**config.mk**
```make
export PLATFORM = ihp-sg13g2
export DESIGN_NAME = mdu_controller
export DESIGN_NICKNAME = d
export VERILOG_FILES = /design/src/rtl/mdu_pkg.sv /design/src/rtl/mdu_divider.sv /design/src/rtl/mdu_controller.sv
export SDC_FILE = /design/constraint.sdc
export NUM_CORES = 2
export LEC_CHECK = 0
export BUFFER_PORTS_ARGS = -buffer_cell sg13g2_buf_2
export CAP_MARGIN = 25
export CORE_MARGIN = 20
export CORE_UTILIZATION = 45
export DETAILED_ROUTE_END_ITERATION = 6
export PLACE_DENSITY_LB_ADDON = 0.1
export REMOVE_ABC_BUFFERS = 1
export SYNTH_ARGS = -nofsm -noshare
export SYNTH_HDL_FRONTEND = slang
export SYNTH_SLANG_ARGS = --single-unit
export TNS_END_PERCENT = 20
```
**constraint.sdc**
```tcl
create_clock -name clk_i -period 4.1 [get_ports clk_i]
set_clock_uncertainty 0.1 [all_clocks]
set_input_delay 0.41 -clock clk_i [delete_from_list [all_inputs] [get_ports clk_i]]
set_output_delay 0.41 -clock clk_i [all_outputs]
set_load 0.05 [all_outputs]
```
**src/rtl/mdu_pkg.sv**
```systemverilog
// Shared types and constants for the RV32M multiply/divide unit.
package mdu_pkg;

  localparam int MDU_WIDTH = 32;
  localparam logic [MDU_WIDTH-1:0] MIN_INT = {1'b1, {(MDU_WIDTH-1){1'b0}}};
  localparam logic [MDU_WIDTH-1:0] NEG_ONE = {MDU_WIDTH{1'b1}};

  typedef enum logic [2:0] {
    OP_MUL    = 3'b000,
    OP_MULH   = 3'b001,
    OP_MULHSU = 3'b010,
    OP_MULHU  = 3'b011,
    OP_DIV    = 3'b100,
    OP_DIVU   = 3'b101,
    OP_REM    = 3'b110,
    OP_REMU   = 3'b111
  } mdu_op_e;

  typedef enum logic [1:0] {
    ST_IDLE = 2'b00,
    ST_MUL  = 2'b01,
    ST_DIV  = 2'b10,
    ST_DONE = 2'b11
  } mdu_state_e;

  function automatic logic is_div_op(input mdu_op_e op);
    return op[2];
  endfunction

  function automatic logic is_signed_div(input mdu_op_e op);
    return op[2] & ~op[0];
  endfunction

  function automatic logic is_rem_op(input mdu_op_e op);
    return op[2] & op[1];
  endfunction

endpackage

```
**src/rtl/mdu_divider.sv**
```systemverilog
// Unsigned restoring divider datapath; one quotient bit per step.
module mdu_divider
  import mdu_pkg::*;
#(
  parameter int WIDTH = MDU_WIDTH
) (
  input  logic             i_clk,
  input  logic             i_rst_n,
  input  logic             i_load,
  input  logic             i_step,
  input  logic [WIDTH-1:0] i_dividend,
  input  logic [WIDTH-1:0] i_divisor,
  output logic [WIDTH-1:0] o_quot_nxt,
  output logic [WIDTH-1:0] o_rem_nxt
);

  logic [WIDTH-1:0] r_dvd;
  logic [WIDTH-1:0] r_dvs;
  logic [WIDTH-1:0] r_quot;
  logic [WIDTH-1:0] r_prem;
  logic [WIDTH:0]   w_shift;
  logic [WIDTH:0]   w_diff;
  logic             w_fits;

  // Outputs are the post-step values so the final step's result is usable the same cycle.
  assign w_shift    = {r_prem, r_dvd[WIDTH-1]};
  assign w_diff     = w_shift - {1'b0, r_dvs};
  assign w_fits     = ~w_diff[WIDTH];
  assign o_quot_nxt = {r_quot[WIDTH-2:0], w_fits};
  assign o_rem_nxt  = w_fits ? w_diff[WIDTH-1:0] : w_shift[WIDTH-1:0];

  // Divider state: load operands or advance one restoring iteration.
  always_ff @(posedge i_clk or negedge i_rst_n) begin
    if (!i_rst_n) begin
      r_dvd  <= {WIDTH{1'b0}};
      r_dvs  <= {WIDTH{1'b0}};
      r_quot <= {WIDTH{1'b0}};
      r_prem <= {WIDTH{1'b0}};
    end else if (i_load) begin
      r_dvd  <= i_dividend;
      r_dvs  <= i_divisor;
      r_quot <= {WIDTH{1'b0}};
      r_prem <= {WIDTH{1'b0}};
    end else if (i_step) begin
      r_dvd  <= {r_dvd[WIDTH-2:0], 1'b0};
      r_quot <= o_quot_nxt;
      r_prem <= o_rem_nxt;
    end
  end

endmodule

```
**src/rtl/mdu_controller.sv**
```systemverilog
// RV32M sequencer: one-pass multiply, WIDTH-step restoring divide, stall and
// single-cycle result pulse for the execute stage.
module mdu_controller
  import mdu_pkg::*;
#(
  parameter int WIDTH = MDU_WIDTH
) (
  input  logic             clk_i,
  input  logic             reset_n_i,
  input  logic             start_e_i,
  input  logic [2:0]       funct3_e_i,
  input  logic [WIDTH-1:0] src_a_e_i,
  input  logic [WIDTH-1:0] src_b_e_i,
  input  logic             flush_e_i,
  output logic             mdu_stall_o,
  output logic [WIDTH-1:0] mdu_result_o,
  output logic             mdu_valid_o,
  output logic             mdu_busy_o
);

  localparam int CNT_W = $clog2(WIDTH);

  mdu_state_e         r_state, w_next;
  mdu_op_e            r_op, w_op;
  logic [WIDTH-1:0]   r_a, r_b, r_result;
  logic [CNT_W-1:0]   r_count;
  logic               r_busy;
  logic               w_cap, w_load, w_step, w_res_load;
  logic [WIDTH-1:0]   w_res_nxt;
  logic               w_sgn_in, w_div0, w_ovf;
  logic [WIDTH-1:0]   w_mag_a, w_mag_b, w_special;
  logic [WIDTH-1:0]   w_quot_nxt, w_rem_nxt, w_quot_fix, w_rem_fix;
  logic               w_neg_q, w_neg_r;
  logic [2*WIDTH-1:0] w_mul_a, w_mul_b, w_prod;

  assign w_op     = mdu_op_e'(funct3_e_i);
  assign w_sgn_in = is_signed_div(w_op);
  assign w_div0   = (src_b_e_i == {WIDTH{1'b0}});
  assign w_ovf    = w_sgn_in & (src_a_e_i == MIN_INT) & (src_b_e_i == NEG_ONE);
  assign w_mag_a  = (w_sgn_in & src_a_e_i[WIDTH-1]) ? -src_a_e_i : src_a_e_i;
  assign w_mag_b  = (w_sgn_in & src_b_e_i[WIDTH-1]) ? -src_b_e_i : src_b_e_i;
  assign w_special = w_ovf ? (is_rem_op(w_op) ? {WIDTH{1'b0}} : MIN_INT)
                           : (is_rem_op(w_op) ? src_a_e_i : NEG_ONE);

  // Multiply operands extended to full product width; sign taken only where the op is signed.
  assign w_mul_a = {{WIDTH{((r_op == OP_MULH) || (r_op == OP_MULHSU)) & r_a[WIDTH-1]}}, r_a};
  assign w_mul_b = {{WIDTH{(r_op == OP_MULH) & r_b[WIDTH-1]}}, r_b};
  assign w_prod  = w_mul_a * w_mul_b;

  assign w_neg_q    = is_signed_div(r_op) & (r_a[WIDTH-1] ^ r_b[WIDTH-1]);
  assign w_neg_r    = is_signed_div(r_op) & r_a[WIDTH-1];
  assign w_quot_fix = w_neg_q ? -w_quot_nxt : w_quot_nxt;
  assign w_rem_fix  = w_neg_r ? -w_rem_nxt : w_rem_nxt;

  mdu_divider #(.WIDTH(WIDTH)) u_divider (
    .i_clk      (clk_i),
    .i_rst_n    (reset_n_i),
    .i_load     (w_load),
    .i_step     (w_step),
    .i_dividend (w_mag_a),
    .i_divisor  (w_mag_b),
    .o_quot_nxt (w_quot_nxt),
    .o_rem_nxt  (w_rem_nxt)
  );

  // Next-state and datapath control; flush overrides everything.
  always_comb begin
    w_next     = r_state;
    w_cap      = 1'b0;
    w_load     = 1'b0;
    w_step     = 1'b0;
    w_res_load = 1'b0;
    w_res_nxt  = r_result;
    if (flush_e_i) begin
      w_next = ST_IDLE;
    end else begin
      case (r_state)
        ST_IDLE: begin
          if (start_e_i) begin
            w_cap = 1'b1;
            if (!is_div_op(w_op)) begin
              w_next = ST_MUL;
            end else if (w_div0 || w_ovf) begin
              w_res_load = 1'b1;
              w_res_nxt  = w_special;
              w_next     = ST_DONE;
            end else begin
              w_load = 1'b1;
              w_next = ST_DIV;
            end
          end else begin
            w_next = ST_IDLE;
          end
        end
        ST_MUL: begin
          w_res_load = 1'b1;
          w_res_nxt  = (r_op == OP_MUL) ? w_prod[WIDTH-1:0] : w_prod[2*WIDTH-1:WIDTH];
          w_next     = ST_DONE;
        end
        ST_DIV: begin
          w_step = 1'b1;
          if (r_count == CNT_W'(WIDTH-1)) begin
            w_res_load = 1'b1;
            w_res_nxt  = is_rem_op(r_op) ? w_rem_fix : w_quot_fix;
            w_next     = ST_DONE;
          end else begin
            w_next = ST_DIV;
          end
        end
        ST_DONE: w_next = ST_IDLE;
        default: w_next = ST_IDLE;
      endcase
    end
  end

  // Control and operand registers.
  always_ff @(posedge clk_i or negedge reset_n_i) begin
    if (!reset_n_i) begin
      r_state  <= ST_IDLE;
      r_busy   <= 1'b0;
      r_op     <= OP_MUL;
      r_a      <= {WIDTH{1'b0}};
      r_b      <= {WIDTH{1'b0}};
      r_result <= {WIDTH{1'b0}};
      r_count  <= {CNT_W{1'b0}};
    end else begin
      r_state <= w_next;
      r_busy  <= (w_next != ST_IDLE);
      if (w_cap) begin
        r_op <= w_op;
        r_a  <= src_a_e_i;
        r_b  <= src_b_e_i;
      end
      if (w_res_load) begin
        r_result <= w_res_nxt;
      end
      if (w_load) begin
        r_count <= {CNT_W{1'b0}};
      end else if (w_step) begin
        r_count <= r_count + CNT_W'(1);
      end
    end
  end

  assign mdu_stall_o  = ~flush_e_i & (((r_state == ST_IDLE) & start_e_i) |
                                      (r_state == ST_MUL) | (r_state == ST_DIV));
  assign mdu_valid_o  = (r_state == ST_DONE) & ~flush_e_i;
  assign mdu_busy_o   = r_busy;
  assign mdu_result_o = r_result;

endmodule

```
; ---- Word-level counts from Yosys, hierarchy flattened
; Cells that the tools add are included.
[totals]
ff_bits = 234
in_bits = 71
[classes]
add_sub_neg = 6
multipliers = 1
n_eq_ne = 12
mux = 45
bitwise_logic = 22
n_reduce_logical = 9
[op_table]
columns = cell, n
row1 = 32-bit two-way mux, 18
row2 = 32-bit negation, 4
row3 = 32-bit case mux with 3 select lines, 1
row4 = 32-bit equality test (second input constant), 2
row5 = 33-bit by 33-bit multiplier with 64-bit output, 1
row6 = 31-bit two-way mux, 2
row7 = 33-bit by 32-bit subtractor with 33-bit output, 1
row8 = 32-bit zero test, 1
row9 = 1-bit two-way mux, 17
row10 = 1-bit AND, 15
row11 = 5-bit two-way mux, 2
row12 = 2-bit inequality test (second input constant), 4
row13 = 2-bit case mux with 4 select lines, 1
row14 = 7-bit AND reduction, 1
row15 = 2-bit two-way mux, 3
row16 = 5-bit by 1-bit adder with 5-bit output (second input constant), 1
row17 = 5-bit equality test (second input constant), 1
row18 = 2-bit equality test (second input constant), 2
row19 = 1-bit NOT, 4
row20 = 2-bit nonzero test, 2
row21 = 3-bit by 1-bit equality test with 1-bit output (second input constant), 1
row22 = 3-bit by 2-bit equality test with 1-bit output (second input constant), 1
row23 = 3-bit zero test, 1
row24 = 1-bit case mux with 3 select lines, 1
row25 = 6 further kinds, 8

; ---- Logic depth before layout (Yosys ltp)
[depth]
word_depth = 11
depth_mapped = 44
depth_no_buf = 30

; ---- Modules after synthesis
; Synthesis repeated with hierarchy kept, for this count alone.
[hier_totals]
cells_unflattened = 11596
area_unflattened_um2 = 128786.4
[modules_own_cells]
columns = mod, n_inst, cells_each, area_each_um2, seq_area_each_um2
row1 = mdu_controller, 1, 10644, 114686.8, 5241.8
row2 = mdu_divider, 1, 952, 14099.6, 6221.6

; ---- Worst setup path before layout
; OpenSTA, ideal clock, no wires.
[synth_timing]
path_kind = reg2reg
startpoint = reg r_b[0]
endpoint = reg r_result[31] (netlist: mdu_result_o[31])
arrival_time_ps = 4358
t_required_ps = 3870
slack_ps = -488
stages_incl_launch_ff = 40
path_buffers = 9
period_less_slack_ps = 4588
path_cell_list = dfrbpq_1 > buf_8 > buf_8 > nand2_1 > xnor2_1 > xnor2_1 > buf_1 > o21ai_1 > nand4_1 > xnor2_1 > and3_1 > o21ai_1 > xor2_1 > xnor2_1 > xnor2_1 > buf_1 > xnor2_1 > xnor2_1 > [... 4 more ...] > nor4_1 > a22oi_1 > buf_1 > o21ai_1 > buf_4 > a221oi_1 > or4_2 > a21oi_2 > o21ai_1 > o21ai_1 > buf_8 > a21oi_2 > o21ai_1 > a21oi_2 > or2_1 > a221oi_1 > a21o_1 > a22oi_1
[synth_via]
elab_chain_cells = 3
[synth_rtl]
columns = item, line_no
row1 = start: declaration, mdu_controller.sv:25  ; logic [WIDTH-1:0] r_a, r_b, r_result;
row2 = start signal: assignment, mdu_controller.sv:123  ; r_b <= {WIDTH{1'b0}};
row3 = start signal: assignment, mdu_controller.sv:132  ; r_b <= src_b_e_i;
row4 = 33-bit by 33-bit multiplier with 64-bit output, mdu_controller.sv:48  ; assign w_prod = w_mul_a * w_mul_b;
row5 = 32-bit two-way mux, mdu_controller.sv:97  ; w_res_nxt = (r_op == OP_MUL) ? w_prod[WIDTH-1:0] : w_prod[2*WIDTH-1:WIDTH];
row6 = 32-bit case mux with 3 select lines, mdu_controller.sv:77  ; case (r_state)
row7 = end signal: assignment, mdu_controller.sv:124  ; r_result <= {WIDTH{1'b0}};
row8 = end signal: assignment, mdu_controller.sv:135  ; r_result <= w_res_nxt;
row9 = end: declaration, mdu_controller.sv:25
; Every way passes these cells.
; A chain may end at the register's enable or synchronous reset.

; ---- Worst setup path in the final report
[layout_timing]
startpoint = reg r_a[0]
endpoint = reg r_result[5] (netlist: mdu_result_o[5])
[layout_via]
elab_chain_cells = 3
[layout_rtl]
columns = item, line_no
row1 = start: declaration, mdu_controller.sv:25
row2 = start signal: assignment, mdu_controller.sv:122  ; r_a <= {WIDTH{1'b0}};
row3 = start signal: assignment, mdu_controller.sv:131  ; r_a <= src_a_e_i;
row4 = 33-bit by 33-bit multiplier with 64-bit output, mdu_controller.sv:48
row5 = 32-bit two-way mux, mdu_controller.sv:97
row6 = 32-bit case mux with 3 select lines, mdu_controller.sv:77
; Every way passes these cells.

==> reports/qor.txt <==
transition time at the pin with the least slew margin -> 0.579 ns
All-Layer GR Usage -> 0.148
flops & latches, synth -> 234
commonest cells after routing, fill and taps aside -> 4480 x sg13g2_buf_1, 1821 x sg13g2_nand2_1, 1797 x sg13g2_xnor2_1, 1296 x sg13g2_o21ai_1, 723 x sg13g2_buf_2
setup violators final -> 33
wire length of the first global-routing pass -> 621 mm
maximum net fanout on the critical path -> 7
smallest setup slack after layout -> -1.73 ns
core outline area -> 303000 um^2
maximum count of clock buffers along a single path -> 3
max-fanout violation count -> 0
Metal4 track utilization from global routing -> 0.0226
crit share post-route -> 1.42
final core utilization -> 0.564
flop-to-flop setup slack -> -1.73 ns
fraction of post-synthesis cell area in the top cell type by area -> 0.189
most frequent CP cell -> sg13g2_buf_1
NumNets Final -> 16300
Reg-to-Reg Start -> r_a[0]$_DFFE_PN0P_
Arr. time, crit path -> 5.87 ns
type of the worst setup path -> reg2reg
starting DRC count in detailed routing -> 6207
number of diodes added for antenna fixing -> 0
total number of clock tree sinks -> 234
sequential share of the synthesized area -> 0.0832
well-tap cell count -> 0
number of iterations in the first detailed-routing pass -> 6
commonest non-fill, non-tap cell in the layout -> sg13g2_buf_1
TritonCTS Buffers -> 39
launching element type of the critical path -> flop
dominant cells by area after synthesis -> sg13g2_xnor2_1 19%, sg13g2_nand2_1 10%, sg13g2_o21ai_1 8.5%, sg13g2_dfrbpq_1 8.3%, sg13g2_xor2_1 6.3%
detailed-route wire length -> 423 mm
class of the most critical hold timing path -> reg2reg
DRC violation count after routing -> 0
Cell Rows -> 145
number of endpoints with negative hold slack in the final report -> 0
WL/cell -> 26.1 um
initial antenna violation count -> 5
CP Data Required Time -> 4.15 ns
DIE AREA -> 352000 um^2
max-cap violations -> 0
Avg Cell Area, Syn -> 11.4 um^2
number of global-route vias before repair -> 88700
CTS H-tree depth -> 3
number of cells traversed by the worst register-to-register path -> 49
outcome -> finished with violations
Cells after Synth -> 12100
DP HPWL -> 360 mm
total congestion overflow after global routing -> 0
routability cong. -> 0.545
Synth-to-Final Area Change -> 24.1%
CTS root buffer -> sg13g2_buf_16
fin. max-slew vios -> 0
Initial Utilization -> 0.454
setup repair after global routing missed its margin -> yes
endpoint type of the worst setup path -> flop
total via count after detailed routing -> 94100
GR Metal2 Demand/Resource -> 0.331
startpoint of the most critical setup path -> r_a[0]$_DFFE_PN0P_
largest net degree at the start of global routing -> 9
Vias/cell -> 5.81
fraction of layout cells with a size suffix above 1 -> 0.0996
dominant register cell in the synthesized netlist -> sg13g2_dfrbpq_1
clock latency on the worst-skew pair -> 0.27 ns
peak per-stage delay on the critical path -> 0.24 ns
reg-to-reg critical path endpoint -> mdu_result_o[5]$_DFFE_PN0P_
master of the slowest instance on the critical path -> sg13g2_o21ai_1
Metal3 demand-to-capacity share in global routing -> 0.248
layer carrying the most global-route usage -> Metal2
die height -> 593 um
YS warnings -> 1
clock tree from TritonCTS -> done
Clk pin slew, worst setup/hold paths -> 0.03 ns
Critical Path Sink -> mdu_result_o[5]$_DFFE_PN0P_
chip width -> 593 um
maximum clock rate -> 172 MHz
worst max-slew margin expressed relative to the limit -> 0.769
Period minus WS final -> 5.83 ns
violated checks -> negative setup slack
number of nets still failing antenna checks after routing -> 0
boundary pin count -> 106
number of distinct library cell variants in the gate-level netlist after synthesis -> 41
number of I/O port buffers -> 105
cell taking the most area after synthesis -> sg13g2_xnor2_1
post-synth design cell area -> 138000 um^2
-- critical path: cells and delay by family (launching register included) --
family                    cells  cell delay [ns]
and+or+nand+nor               9             1.15
buffers and inverters        25             1.97
DFF                           1             0.21
AOI/OAI and AO/OA             9             1.19
xor gates and xnor gates      6             1.08
-- area by class of cell --
type / count / area (um^2)
clock buffers: 42 / 1910
fillers: 18500 / 132000
inverters: 324 / 1770
multi-input cells: 9904 / 105000
flip-flops and latches: 234 / 11500
repair buffers: 5704 / 51000
-- metrics by stage --
| step | hold WS, ns | std cells | setup WS (ns) | instance area [um^2] | TNS [ns] |
|---|---|---|---|---|---|
| 2_1_floorplan | 0.167 | 10500 | -2.89 | 117000 | -161.13 |
| 3_3_place_gp | 0.178 | 15500 | -1.93 | 160000 | -106.16 |
| 3_5_place_dp | 0.176 | 15500 | -2.06 | 160000 | -113.19 |
| 4_1_cts | 0.183 | 16100 | -1.43 | 169000 | -38.99 |
| 5_1_grt | 0.201 | 16200 | -2.11 | 171000 | -57.67 |
| 6_report | 0.183 | 16200 | -1.73 | 171000 | -44.77 |
-- layer usage --
layer	up-vias	share of wire	wire length, um
Metal3	3703	0.45	191000
Metal4	74	0.086	36200
Metal5	-	0.0028	1180
Metal1	48100	-	-
Metal2	42200	0.46	195000
-- state kept, by name, indices dropped and copies added (netlist names) --
signal            count
mdu_result_o         32
r_a                  32
r_b                  32
u_divider.r_dvd      32
u_divider.r_dvs      32
u_divider.r_prem     32
u_divider.r_quot     31
r_count               5
r_op                  3
r_state               2
mdu_busy_o            1
-- Yosys cell counts (2+ instances only) --
cell and instances:
sg13g2_nor2_2 10, sg13g2_inv_2 2, sg13g2_nor2_1 701, sg13g2_and2_1 275, sg13g2_a21oi_2 24, sg13g2_buf_2 239, sg13g2_nor3_2 9, sg13g2_nor2b_1 141
sg13g2_or2_1 233, sg13g2_or4_1 10, sg13g2_buf_16 49, sg13g2_nand2_1 1901, sg13g2_o21ai_1 1296, sg13g2_nand2_2 20, sg13g2_nor4_2 4, sg13g2_nand3_1 305
sg13g2_nand3b_1 42, sg13g2_xor2_1 596, sg13g2_a21oi_1 675, sg13g2_buf_8 336, sg13g2_a221oi_1 122, sg13g2_a21o_1 302, sg13g2_or3_1 81, sg13g2_buf_4 168
sg13g2_and4_1 40, sg13g2_nand4_1 300, sg13g2_nor3_1 195, sg13g2_and3_2 2, sg13g2_dfrbpq_1 234, sg13g2_xnor2_1 1797, sg13g2_a22oi_1 353, sg13g2_mux2_1 101
sg13g2_nor4_1 57, sg13g2_nand2b_1 206, sg13g2_nor2b_2 2, sg13g2_inv_1 321, sg13g2_and3_1 102, sg13g2_buf_1 853
-- worst min-delay path by stage --
stage                               startpoint                         endpoint  slack, ns  cells past startpoint
2_1_floorplan  u_divider.r_prem[4]$_DFFE_PN0P_  u_divider.r_prem[4]$_DFFE_PN0P_       0.17                      2
3_3_place_gp       mdu_result_o[9]$_DFFE_PN0P_      mdu_result_o[9]$_DFFE_PN0P_       0.18                      2
3_5_place_dp       mdu_result_o[9]$_DFFE_PN0P_      mdu_result_o[9]$_DFFE_PN0P_       0.18                      2
4_1_cts            mdu_result_o[9]$_DFFE_PN0P_      mdu_result_o[9]$_DFFE_PN0P_       0.18                      2
5_1_grt            mdu_result_o[9]$_DFFE_PN0P_      mdu_result_o[9]$_DFFE_PN0P_       0.20                      2
6_report           mdu_result_o[9]$_DFFE_PN0P_      mdu_result_o[9]$_DFFE_PN0P_       0.18                      2
-- cell families (layout without fill, tap and decap cells) --
group / count (synthesis) / after routing / share of synthesized area
AOI/OAI and AO/OA: 2772 / 2772 / 0.201
and+or+nand+nor: 4638 / 4638 / 0.285
DFF: 234 / 234 / 0.0832
muxes: 101 / 101 / 0.0133
xor gates and xnor gates: 2393 / 2393 / 0.252
buffers and inverters: 1969 / 6070 / 0.165
-- repair_timing --
| action | CTS | global route |
|---|---|---|
| resized for setup | 501 | 207 |
| hold buffers | 0 | 0 |
| setup buffers | 558 | 241 |
| endpoints found under the setup margin | 161 | 165 |
| pin swaps | 440 | 324 |
Power is left out: the tool's default activity adds up to more than one toggle a clock period on the data nets, which glitch-free logic cannot reach.
